[src/rtl/monitor_types.sv]
// Shared types for the store-path trace monitor: monitor states, store sizes,
// the CPU memory-op encoding and the store decode helper.
package monitor_types;

  // Monitor life cycle: RUN until a completion write or the watchdog fires.
  typedef enum logic [1:0] {
    RUN     = 2'd0,
    DONE    = 2'd1,
    TIMEOUT = 2'd2
  } mon_state_t;

  // Width of a captured store.
  typedef enum logic [1:0] {
    ST_B = 2'd0,
    ST_H = 2'd1,
    ST_W = 2'd2
  } st_size_t;

  // Access type driven by the CPU alongside the memory strobe.
  typedef enum logic [3:0] {
    MEM_NOP = 4'd0,
    MEM_LB  = 4'd1,
    MEM_LH  = 4'd2,
    MEM_LW  = 4'd3,
    MEM_LBU = 4'd4,
    MEM_LHU = 4'd5,
    MEM_SB  = 4'd6,
    MEM_SH  = 4'd7,
    MEM_SW  = 4'd8
  } mem_op_t;

  // Result of classifying one access: is it a store, and how wide.
  typedef struct packed {
    logic     valid;
    st_size_t size;
  } st_decode_t;

  localparam int unsigned CYCLE_W = 32;
  localparam int unsigned SIZE_W  = 2;
  localparam int unsigned DROP_W  = 16;

  // Map an access type onto store-valid plus size; loads and NOP are not stores.
  function automatic st_decode_t decode_store(input mem_op_t op);
    st_decode_t d;
    d.valid = 1'b0;
    d.size  = ST_W;
    case (op)
      MEM_SB: begin
        d.valid = 1'b1;
        d.size  = ST_B;
      end
      MEM_SH: begin
        d.valid = 1'b1;
        d.size  = ST_H;
      end
      MEM_SW: begin
        d.valid = 1'b1;
        d.size  = ST_W;
      end
      default: begin
        d.valid = 1'b0;
        d.size  = ST_W;
      end
    endcase
    return d;
  endfunction

endpackage

[src/rtl/trace_fifo.sv]
// Circular trace buffer. Overwrites the oldest entry when pushed while full
// (reporting the loss on o_drop), accepts push and pop in the same cycle, and
// presents the head entry from registers so the consumer sees a stable value.
module trace_fifo #(
  parameter int unsigned WIDTH = 8,
  parameter int unsigned DEPTH = 16
) (
  input  logic             clk,
  input  logic             resetn,
  input  logic             i_push,
  input  logic [WIDTH-1:0] i_data,
  input  logic             i_pop,
  output logic             o_valid,
  output logic [WIDTH-1:0] o_head,
  output logic             o_drop
);

  localparam int unsigned   PTR_W    = $clog2(DEPTH);
  localparam logic [PTR_W:0] FULL_CNT = (PTR_W + 1)'(DEPTH);
  localparam logic [PTR_W:0] ONE_CNT  = (PTR_W + 1)'(1);
  localparam logic [PTR_W-1:0] ONE_PTR = PTR_W'(1);

  logic [WIDTH-1:0] r_mem [DEPTH];
  logic [PTR_W-1:0] r_head;
  logic [PTR_W:0]   r_count;
  logic             r_valid;
  logic [WIDTH-1:0] r_head_data;

  logic             w_empty;
  logic             w_full;
  logic             w_pop;
  logic             w_drop;
  logic [PTR_W-1:0] w_wr_idx;
  logic [PTR_W-1:0] w_head_next;
  logic [PTR_W:0]   w_count_next;
  logic [WIDTH-1:0] w_head_data_next;

  assign w_empty  = (r_count == '0);
  assign w_full   = (r_count == FULL_CNT);
  assign w_pop    = i_pop && !w_empty;
  assign w_drop   = i_push && w_full && !w_pop;
  // When full the low count bits wrap to zero, so the write lands on the head.
  assign w_wr_idx = r_head + r_count[PTR_W-1:0];

  // Next head pointer and occupancy from this cycle's push/pop/overwrite.
  always_comb begin
    w_head_next  = r_head;
    w_count_next = r_count;
    if (w_pop || w_drop) begin
      w_head_next = r_head + ONE_PTR;
    end else begin
      w_head_next = r_head;
    end
    if (i_push && !w_pop && !w_full) begin
      w_count_next = r_count + ONE_CNT;
    end else if (w_pop && !i_push) begin
      w_count_next = r_count - ONE_CNT;
    end else begin
      w_count_next = r_count;
    end
  end

  // Head payload for the next cycle; bypass the incoming entry when it lands at the new head.
  always_comb begin
    w_head_data_next = '0;
    if (w_count_next == '0) begin
      w_head_data_next = '0;
    end else if (i_push && (w_wr_idx == w_head_next)) begin
      w_head_data_next = i_data;
    end else begin
      w_head_data_next = r_mem[w_head_next];
    end
  end

  // Entry storage; contents are don't-care until written, so no reset.
  always_ff @(posedge clk) begin
    if (i_push) begin
      r_mem[w_wr_idx] <= i_data;
    end
  end

  // Pointers, occupancy and the registered head view.
  always_ff @(posedge clk or negedge resetn) begin
    if (!resetn) begin
      r_head      <= '0;
      r_count     <= '0;
      r_valid     <= 1'b0;
      r_head_data <= '0;
    end else begin
      r_head      <= w_head_next;
      r_count     <= w_count_next;
      r_valid     <= (w_count_next != '0);
      r_head_data <= w_head_data_next;
    end
  end

  assign o_valid = r_valid;
  assign o_head  = r_head_data;
  assign o_drop  = w_drop;

endmodule

[src/rtl/store_trace_monitor.sv]
// Passive monitor on the CPU store path: records in-window stores with a cycle
// stamp, decodes the tohost completion write and runs a completion watchdog.
module store_trace_monitor
  import monitor_types::*;
#(
  parameter int unsigned       ADDR_W         = 32,
  parameter int unsigned       DATA_W         = 32,
  parameter int unsigned       DEPTH          = 16,
  parameter logic [ADDR_W-1:0] WIN_LO         = ADDR_W'(32'h0000_0000),
  parameter logic [ADDR_W-1:0] WIN_HI         = ADDR_W'(32'hFFFF_FFFF),
  parameter logic [ADDR_W-1:0] TOHOST_ADDR    = ADDR_W'(32'h0000_0FFC),
  parameter logic [31:0]       TIMEOUT_CYCLES = 32'd10000
) (
  input  logic              clk,
  input  logic              resetn,
  input  logic              mem_wr_en,
  input  mem_op_t           mem_op,
  input  logic [ADDR_W-1:0] mem_addr,
  input  logic [DATA_W-1:0] mem_data_in,
  output logic              trace_valid,
  input  logic              trace_ready,
  output logic [31:0]       trace_cycle,
  output logic [ADDR_W-1:0] trace_addr,
  output logic [DATA_W-1:0] trace_data,
  output st_size_t          trace_size,
  output logic              overflow,
  output logic [15:0]       drop_count,
  output logic              done,
  output logic              pass,
  output logic [DATA_W-2:0] exit_code,
  output logic              timeout,
  output mon_state_t        state
);

  localparam int unsigned ENTRY_W = CYCLE_W + ADDR_W + DATA_W + SIZE_W;

  mon_state_t          r_state;
  mon_state_t          w_state_next;
  logic [CYCLE_W-1:0]  r_cycle;
  logic                r_done;
  logic                r_pass;
  logic [DATA_W-2:0]   r_exit_code;
  logic                r_timeout;
  logic                r_overflow;
  logic [DROP_W-1:0]   r_drop_count;

  st_decode_t          w_dec;
  logic                w_store;
  logic                w_is_tohost;
  logic                w_complete;
  logic                w_finish;
  logic                w_timeout_hit;
  logic [CYCLE_W-1:0]  w_cycle_inc;
  logic [ADDR_W:0]     w_lo_diff;
  logic [ADDR_W:0]     w_hi_diff;
  logic                w_in_win;
  logic                w_push;
  logic                w_pop;
  logic                w_drop;
  logic                w_head_valid;
  logic [ENTRY_W-1:0]  w_entry;
  logic [ENTRY_W-1:0]  w_head;

  assign w_dec       = decode_store(mem_op);
  assign w_store     = mem_wr_en && w_dec.valid;
  assign w_is_tohost = (mem_addr == TOHOST_ADDR);
  assign w_complete  = w_store && w_is_tohost && mem_data_in[0];
  assign w_finish    = (r_state == RUN) && w_complete;

  // Window bounds via borrow of a widened subtract: unsigned, inclusive, and
  // free of always-true compares when a bound sits at the end of the range.
  assign w_lo_diff = {1'b0, mem_addr} - {1'b0, WIN_LO};
  assign w_hi_diff = {1'b0, WIN_HI} - {1'b0, mem_addr};
  assign w_in_win  = !w_lo_diff[ADDR_W] && !w_hi_diff[ADDR_W];

  // Any store to tohost is a control write, never trace data.
  assign w_push  = (r_state == RUN) && w_store && w_in_win && !w_is_tohost;
  assign w_pop   = w_head_valid && trace_ready;
  assign w_entry = {r_cycle, mem_addr, mem_data_in, w_dec.size};

  // Saturating increment of the cycle stamp and the watchdog compare on its next value.
  always_comb begin
    w_cycle_inc   = r_cycle;
    w_timeout_hit = 1'b0;
    if (r_cycle == {CYCLE_W{1'b1}}) begin
      w_cycle_inc = r_cycle;
    end else begin
      w_cycle_inc = r_cycle + 32'd1;
    end
    if ((r_state == RUN) && (TIMEOUT_CYCLES != 32'd0) &&
        (w_cycle_inc == TIMEOUT_CYCLES) && !w_complete) begin
      w_timeout_hit = 1'b1;
    end else begin
      w_timeout_hit = 1'b0;
    end
  end

  // Next-state logic; completion takes priority over a same-cycle timeout.
  always_comb begin
    w_state_next = r_state;
    case (r_state)
      RUN: begin
        if (w_finish) begin
          w_state_next = DONE;
        end else if (w_timeout_hit) begin
          w_state_next = TIMEOUT;
        end else begin
          w_state_next = RUN;
        end
      end
      DONE:    w_state_next = DONE;
      TIMEOUT: w_state_next = TIMEOUT;
      default: w_state_next = RUN;
    endcase
  end

  // Monitor state register.
  always_ff @(posedge clk or negedge resetn) begin
    if (!resetn) begin
      r_state <= RUN;
    end else begin
      r_state <= w_state_next;
    end
  end

  // Cycle counter runs only in RUN and freezes once the run has ended.
  always_ff @(posedge clk or negedge resetn) begin
    if (!resetn) begin
      r_cycle <= '0;
    end else if (r_state == RUN) begin
      r_cycle <= w_cycle_inc;
    end
  end

  // Completion decode and watchdog flag, captured on the deciding edge.
  always_ff @(posedge clk or negedge resetn) begin
    if (!resetn) begin
      r_done      <= 1'b0;
      r_pass      <= 1'b0;
      r_exit_code <= '0;
      r_timeout   <= 1'b0;
    end else begin
      if (w_finish) begin
        r_done      <= 1'b1;
        r_pass      <= (mem_data_in[DATA_W-1:1] == '0);
        r_exit_code <= mem_data_in[DATA_W-1:1];
      end
      if (w_timeout_hit) begin
        r_timeout <= 1'b1;
      end
    end
  end

  // Sticky overflow and saturating count of overwritten trace entries.
  always_ff @(posedge clk or negedge resetn) begin
    if (!resetn) begin
      r_overflow   <= 1'b0;
      r_drop_count <= '0;
    end else if (w_drop) begin
      r_overflow <= 1'b1;
      if (r_drop_count != 16'hFFFF) begin
        r_drop_count <= r_drop_count + 16'd1;
      end
    end
  end

  trace_fifo #(
    .WIDTH (ENTRY_W),
    .DEPTH (DEPTH)
  ) u_trace_fifo (
    .clk     (clk),
    .resetn  (resetn),
    .i_push  (w_push),
    .i_data  (w_entry),
    .i_pop   (w_pop),
    .o_valid (w_head_valid),
    .o_head  (w_head),
    .o_drop  (w_drop)
  );

  assign trace_valid = w_head_valid;
  assign trace_cycle = w_head[ENTRY_W-1 -: CYCLE_W];
  assign trace_addr  = w_head[ADDR_W+DATA_W+SIZE_W-1 -: ADDR_W];
  assign trace_data  = w_head[DATA_W+SIZE_W-1 -: DATA_W];
  assign trace_size  = st_size_t'(w_head[SIZE_W-1:0]);
  assign overflow    = r_overflow;
  assign drop_count  = r_drop_count;
  assign done        = r_done;
  assign pass        = r_pass;
  assign exit_code   = r_exit_code;
  assign timeout     = r_timeout;
  assign state       = r_state;

endmodule
[config.mk]
export PLATFORM = asap7
export DESIGN_NAME = store_trace_monitor
export DESIGN_NICKNAME = d
export VERILOG_FILES = /design/src/rtl/monitor_types.sv /design/src/rtl/trace_fifo.sv /design/src/rtl/store_trace_monitor.sv
export SDC_FILE = /design/constraint.sdc
export NUM_CORES = 2
export LEC_CHECK = 0
export BUFFER_PORTS_ARGS = -buffer_cell BUFx3_ASAP7_75t_R
export CAP_MARGIN = 20
export CORE_UTILIZATION = 55
export CORNER = WC
export DETAILED_ROUTE_END_ITERATION = 6
export PLACE_DENSITY_LB_ADDON = 0.08
export SETUP_SLACK_MARGIN = 50.0
export SLEW_MARGIN = 0
export SYNTH_ARGS = -nofsm -noshare
export SYNTH_HDL_FRONTEND = slang
export SYNTH_SLANG_ARGS = --single-unit
[constraint.sdc]
# times in ps, capacitances in fF
create_clock -name clk -period 789 [get_ports clk]
set_input_delay 0 -clock clk [delete_from_list [all_inputs] [get_ports clk]]
set_output_delay 0 -clock clk [all_outputs]
set_load 0.5 [all_outputs]
Word-level counts from Yosys, hierarchy flattened --
Memories as Yosys holds them, arrays and structs flattened. Cells that the tools add are included.
Storage, ports and cells: register bits 193, bits in latches 0, bits in writable memories 1568, bits in read-only memories 0, input bits 72, memories 1
Operators by class: add/subtract/negate cells 7, $mul 0, divide/modulo/power cells 0, order comparisons 0, eq/ne operators 11, shifts and indexed selects 0, mux-type cells 13, bitwise gates (word level) 0, reduce and logical (&&, ||, !) cells 31
Memory list:
- u_trace_fifo.r_mem | words 16, bits a word 98, rd ports 1, clocked after memory_dff 0, write ports 1, line trace_fifo.sv:23 | logic [WIDTH-1:0] r_mem [DEPTH];
Operators with widths (number):
- $mux W98 | 2
- $sub A32 B32 Y33 const A | 1
- $add A32 B1 Y32 const B | 1
- $eq A32 B12 Y1 const B | 1
- $eq A32 B14 Y1 const B | 1
- $eq A32 B32 Y1 const B | 1
- $mux W32 | 1
- $logic_not A31 Y1 | 1
- $logic_and A1 B1 Y1 | 17
- $add A16 B1 Y16 const B | 1
- $ne A16 B16 Y1 const B | 1
- $logic_not A5 Y1 | 2
- $mux W5 | 2
- $pmux W3 S3 | 1
- $eq A4 B3 Y1 const B | 2
- $logic_not A1 Y1 | 7
- $pmux W2 S3 | 1
- $add A5 B1 Y5 const B | 1
- $eq A5 B5 Y1 const B | 1
- $reduce_bool A5 Y1 | 1
- $sub A5 B1 Y5 const B | 1
- $add A4 B1 Y4 const B | 1
- $add A4 B4 Y4 | 1
- $eq A4 B4 Y1 | 1
- other kinds (9) | 12

Longest topological paths before layout --
word-level depth 14, depth in mapped cells 16

Cells and area by module --
From an unflattened synthesis, not the netlist that was laid out.
Second synthesis, totals: cell total of the unflattened synthesis 8927, area total of the unflattened synthesis 1187.993 sq um
By module, submodules not included:
- trace_fifo | instances 1, cells each 8449, area an instance 1120.560 sq um
- store_trace_monitor | instances 1, cells each 478, area an instance 67.432 sq um

Worst setup path after synthesis --
Ideal clock, no wire load.
path type register to register, start point register u_trace_fifo.r_head[0], end point memory u_trace_fifo.r_mem[14][85] in the netlist's numbering, library setup time 28.9 ps, arrival time 756.9 ps, data required time 760.1 ps, path slack 3.2 ps, cell stages (with the launch flop) 16, buffers on the path 6, period minus slack after synthesis 785.8 ps, cell sequence DFFASRHQNx1 > BUFx2 > BUFx2 > BUFx2 > NOR2x1 > FAx1 > INVx1 > FAx1 > INVx1 > AND3x1 > BUFx2 > NAND2x1 > BUFx2 > BUFx2 > NAND2x1 > OA21x2
On the way: cells in the longest elaborated chain, start to end 1
Ends and longest elaborated chain:
- start, declared | line trace_fifo.sv:24 | logic [PTR_W-1:0] r_head;
- start signal, assigned | line trace_fifo.sv:90 | r_head <= w_head_next;
- $add A4 B4 Y4 | line trace_fifo.sv:43 | assign w_wr_idx = r_head + r_count[PTR_W-1:0];
- end, declared | line trace_fifo.sv:23
No other way between the ends.

Worst setup path in the final report --
start point register u_trace_fifo.r_count[1], end point register u_trace_fifo.r_head_data[75] (netlist: u_trace_fifo.o_head[75])
On the way: cells in the longest elaborated chain, start to end 11, elaborated cells on any way between the ends 24, classes of those cells 3 x add/sub; 2 x eq/ne; 5 x mux; 13 x reduce/logical; 1 x memory
Ends and longest elaborated chain:
- start, declared | line trace_fifo.sv:25 | logic [PTR_W:0] r_count;
- start signal, assigned | line trace_fifo.sv:91 | r_count <= w_count_next;
- $logic_not A5 Y1 | line trace_fifo.sv:38 | assign w_empty = (r_count == '0);
- $logic_not A1 Y1 | line trace_fifo.sv:40 | assign w_pop = i_pop && !w_empty;
- $logic_and A1 B1 Y1 | line trace_fifo.sv:40
- $logic_not A1 Y1 | line trace_fifo.sv:41 | assign w_drop = i_push && w_full && !w_pop;
- $logic_and A1 B1 Y1 | line trace_fifo.sv:41
- $logic_or A1 B1 Y1 * | line trace_fifo.sv:49 | if (w_pop || w_drop) begin
- $mux W4 * | line trace_fifo.sv:49
- named net u_trace_fifo.w_head_next[2] | line trace_fifo.sv:34 | logic [PTR_W-1:0] w_head_next;
- parallel branches: the longest is 2 deep, another holds $mem_v2 Z16 W98
- $mux W98 * | line trace_fifo.sv:68 | end else if (i_push && (w_wr_idx == w_head_next)) begin
- $mux W98 * | line trace_fifo.sv:66 | if (w_count_next == '0) begin
- named net u_trace_fifo.w_head_data_next[75] | line trace_fifo.sv:36 | logic [WIDTH-1:0] w_head_data_next;
- end signal, assigned | line trace_fifo.sv:93 | r_head_data <= w_head_data_next;
- end, declared | line trace_fifo.sv:27 | logic [WIDTH-1:0] r_head_data;
Mark *: on every way through the listed nets, which the timed path passes. A chain may end at the register's enable or synchronous reset.

==> run summary <==
Outcome: finished, final reports clean
Synth top area share: 35.6%
H-tree levels: 3
Setup violations, final: 0
Power per standard cell area: 8720 nW/um^2
Worst vdd ir: 4.45 mV
HP Start: mem_addr[26]
Register area share after synthesis: 41.3%
Worst path max stage delay: 103 ps
Reg2reg end: u_trace_fifo.o_head[75]$_DFF_PN0_
Critical Path Start Type: flip-flop
Fin crit period: 745 ps
Sum of negative setup slack: 0 ps
Hold WS: 21.4 ps
CTS Buffer Depth: 3
M4 routed WL: 3790 um
Reg2reg path depth: 13
Max cap viols: 0
Cell Count, Final, Fillers Out: 9887
DRC errors left: 0
Crit path required time: 912 ps
Min-Delay Path Class: in -> reg
CTS root buffer: BUFx16f
Fmax: 1340 MHz
Final wirelength: 32000 um
RSZ-0062 raised after global routing: yes
Worst-path fanout max: 12
Final ANT Viol Nets: 0
GRT Overall Usage: 14.5%
Vias in the first global route: 77600
Die span in x: 50.3 um
Final GP Congestion: 0.580
Crit-path cells: AND5x2 > OR3x1 > OA31x2 > OR3x2 > NAND2x2 > INVx3 > XNOR2x2 > OR5x1 > BUFx2 > BUFx10 > BUFx12f > OA31x2 > OA31x2
Vias per cell: 9.10
Pin count of the biggest net entering global routing: 64
Top cells by area, synth: DFFHQNx1, AO21x1, NAND2x1
LEAKAGE: 15400 nW
Worst slew pin tran: 284 ps
Syn Area/Cell: 0.141 um^2
Slew Viols, Final: 0
Hold path depth: 6
DRT iter0 DRCs: 1771
Worst setup EP type: flip-flop
Setup slack, reg-to-reg: 44 ps
Family with the most delay on the worst path: simple AND/OR/NAND/NOR gates
Yosys warns: 1
Num CTS Buffers: 99
Most common cell after layout, fill and taps aside: DFFHQNx1
Final period utilization: 94.5%
WS Path Type: reg -> reg
Nets: 9431
Proportion of layout cells with a drive suffix above 1: 23.7%
R2R Path Start: u_trace_fifo.r_count[1]$_DFF_PN0_
Top_reg_cell synth: DFFHQNx1
IO Port Bufs: 223
Rel. slew slack: 11.3%
CTS tree: done
First-pass GRT wire length: 46800 um
Wl on M2: 12800 um
Die Height: 50.3 um
Crit-path slowest cell: DFFASRHQNx1
# fillers: 11300
Crit path top cell by count: OA31x2
Die ar.: 2540 um^2
Area of the multi-input gates: 671 um^2
Synth area leader: DFFHQNx1
Synth unique cells: 47
Dpl cells: 9417
Post-DP HPWL: 19300 um
Num rows: 178
Mapped Area: 1290 um^2
Routed WL per cell: 3.24 um
Diodes inserted: 0
M3 WL post-DR: 15100 um
Gate Count Post-Synth: 9102
Crit path buf inv count: 4
Clock transition at path regs: 22 ps
Worst Hold End: u_trace_fifo.o_head[60]$_DFF_PN0_
Total number of vias: 90000
Total iterations of the first detailed-routing run: 6
Post-synthesis async set-or-reset flop share: 11.0%
Clock sinks: 1761
Clock latency on the worst-skew pair: 143 ps
Register area: 530 um^2
Final hold vios: 0
I/O pin total: 224
CP arrival: 868 ps
Most frequent cells in the layout: DFFHQNx1, AO21x1, NAND2x1
Seq cells post-synth: 1761
Synthesis-to-layout area growth: 7.40%
Layout Skew: 16.2 ps
Initial core utilization: 55.4%
Core ar.: 2320 um^2
Grt total ovfl: 0
-- area by class of cell --
class | instances | area share (%)
repair buffers | 966 | 6.71
flip-flops and latches | 1761 | 38.4
tie cells | 193 | 0.611
multi-input cells | 6126 | 48.6
well taps | 446 | 0.942
clock buffers | 162 | 3.90
clock inverters | 23 | 0.164
inverters | 210 | 0.676
-- power breakdown --
part           total, W  leakage (nW)  internal (W)  switching [W]
registers       0.00434          5640       0.00363       0.000705
clock network   0.00195          1220       0.00120       0.000750
logic           0.00575          8600       0.00294        0.00280
-- worst register-to-register path: stages, from the launching register on --
cell and delay [ps]:
DFFASRHQNx1 103, AND5x2 60, OR3x1 56, OA31x2 59, OR3x2 68, NAND2x2 26
INVx3 16, XNOR2x2 40, OR5x1 85, BUFx2 44, BUFx10 39, BUFx12f 37
OA31x2 55, OA31x2 41
-- Yosys cell counts, types with 6 or more instances --
library cell and number:
OAI21x1 17, DFFHQNx1 1568, AND4x1 11, AOI21x1 6, AND2x2 57, BUFx4f 13
OR5x1 18, AOI22x1 202, AND3x1 48, BUFx6f 8, BUFx3 35, AO22x1 580
AO211x2 194, OR2x2 16, OAI22x1 193, AO32x1 211, AO221x1 196, OA31x2 197
DFFASRHQNx1 193, NAND2x1 1140, BUFx2 945, OR4x1 25, NOR2x1 1059, AO21x1 1287
OR3x1 44, OA21x2 560, INVx1 209, XNOR2x2 31
-- metal layers --
metal / up-vias / share of wire, % / global-route usage (%)
M1: 32600 / - / -
M2: 51300 / 40 / 37.5
M3: 5798 / 47 / 28.7
M4: 344 / 12 / 3.23
M5: 5 / 1.3 / 1.59
M6: 0 / 0.0094 / 0
M7: - / 0 / 0
-- cell families (layout without fill, tap and decap cells) --
family | Yosys count | in the layout | synth area share, %
simple gates | 2434 | 2434 | 16.7
xor+xnor | 37 | 37 | 0.466
buf+inv | 1214 | 1361 | 6.58
flops | 1761 | 1761 | 41.3
compound gates | 3653 | 3653 | 34.9
fa+ha+maj | 2 | 2 | 0.0318
other cells | 1 | 193 | 0.00340
-- how the worst max path moves through the flow --
| stage | start | endpoint | slack, ps | cells after the start |
|---|---|---|---|---|
| after floorplan | u_trace_fifo.r_head[0]$_DFF_PN0_ | u_trace_fifo.o_head[76]$_DFF_PN0_ | 47 | 14 |
| after global routing | state[1]$_DFF_PN0_ | u_trace_fifo.o_head[97]$_DFF_PN0_ | 18 | 12 |
| after CTS | u_trace_fifo.r_count[1]$_DFF_PN0_ | u_trace_fifo.o_head[23]$_DFF_PN0_ | 45 | 12 |
| final | u_trace_fifo.r_count[1]$_DFF_PN0_ | u_trace_fifo.o_head[75]$_DFF_PN0_ | 44 | 13 |
| after detailed placement | u_trace_fifo.r_count[0]$_DFF_PN0_ | u_trace_fifo.o_head[65]$_DFF_PN0_ | 19 | 12 |
| after global placement | u_trace_fifo.r_count[0]$_DFF_PN0_ | u_trace_fifo.o_head[58]$_DFF_PN0_ | 21 | 12 |
-- metrics by stage --
step	setup slack [ps]	area, um^2	total power [W]	util (%)
after detailed placement	19.0	1300	0.00999	56.0
after floorplan	46.9	1290	0.00908	-
after global routing	18.4	1380	0.0124	59.5
after CTS	45.1	1380	0.0119	59.3
final	43.6	1380	0.0120	59.5
after global placement	21.2	1300	0.00995	56.0
-- sequential cells by signal, summed over array words and instances, names as in the netlist --
register and flops:
u_trace_fifo.r_head 4, u_trace_fifo.o_valid 1, exit_code 31, drop_count 16
state 2, timeout 1, pass 1, r_cycle 32
u_trace_fifo.r_mem 1568, done 1, u_trace_fifo.o_head 98, overflow 1
u_trace_fifo.r_count 5
-- timing repair --
item                                    in CTS  in global routing
cloned                                       2                  0
pin swaps                                   13                 19
hold buffers                               262                  0
endpoints found under the setup margin     259                660
endpoints found under the hold margin     1352                  0
setup buffers                                7                 14
No activity file was read; power rests on OpenSTA's default activity.
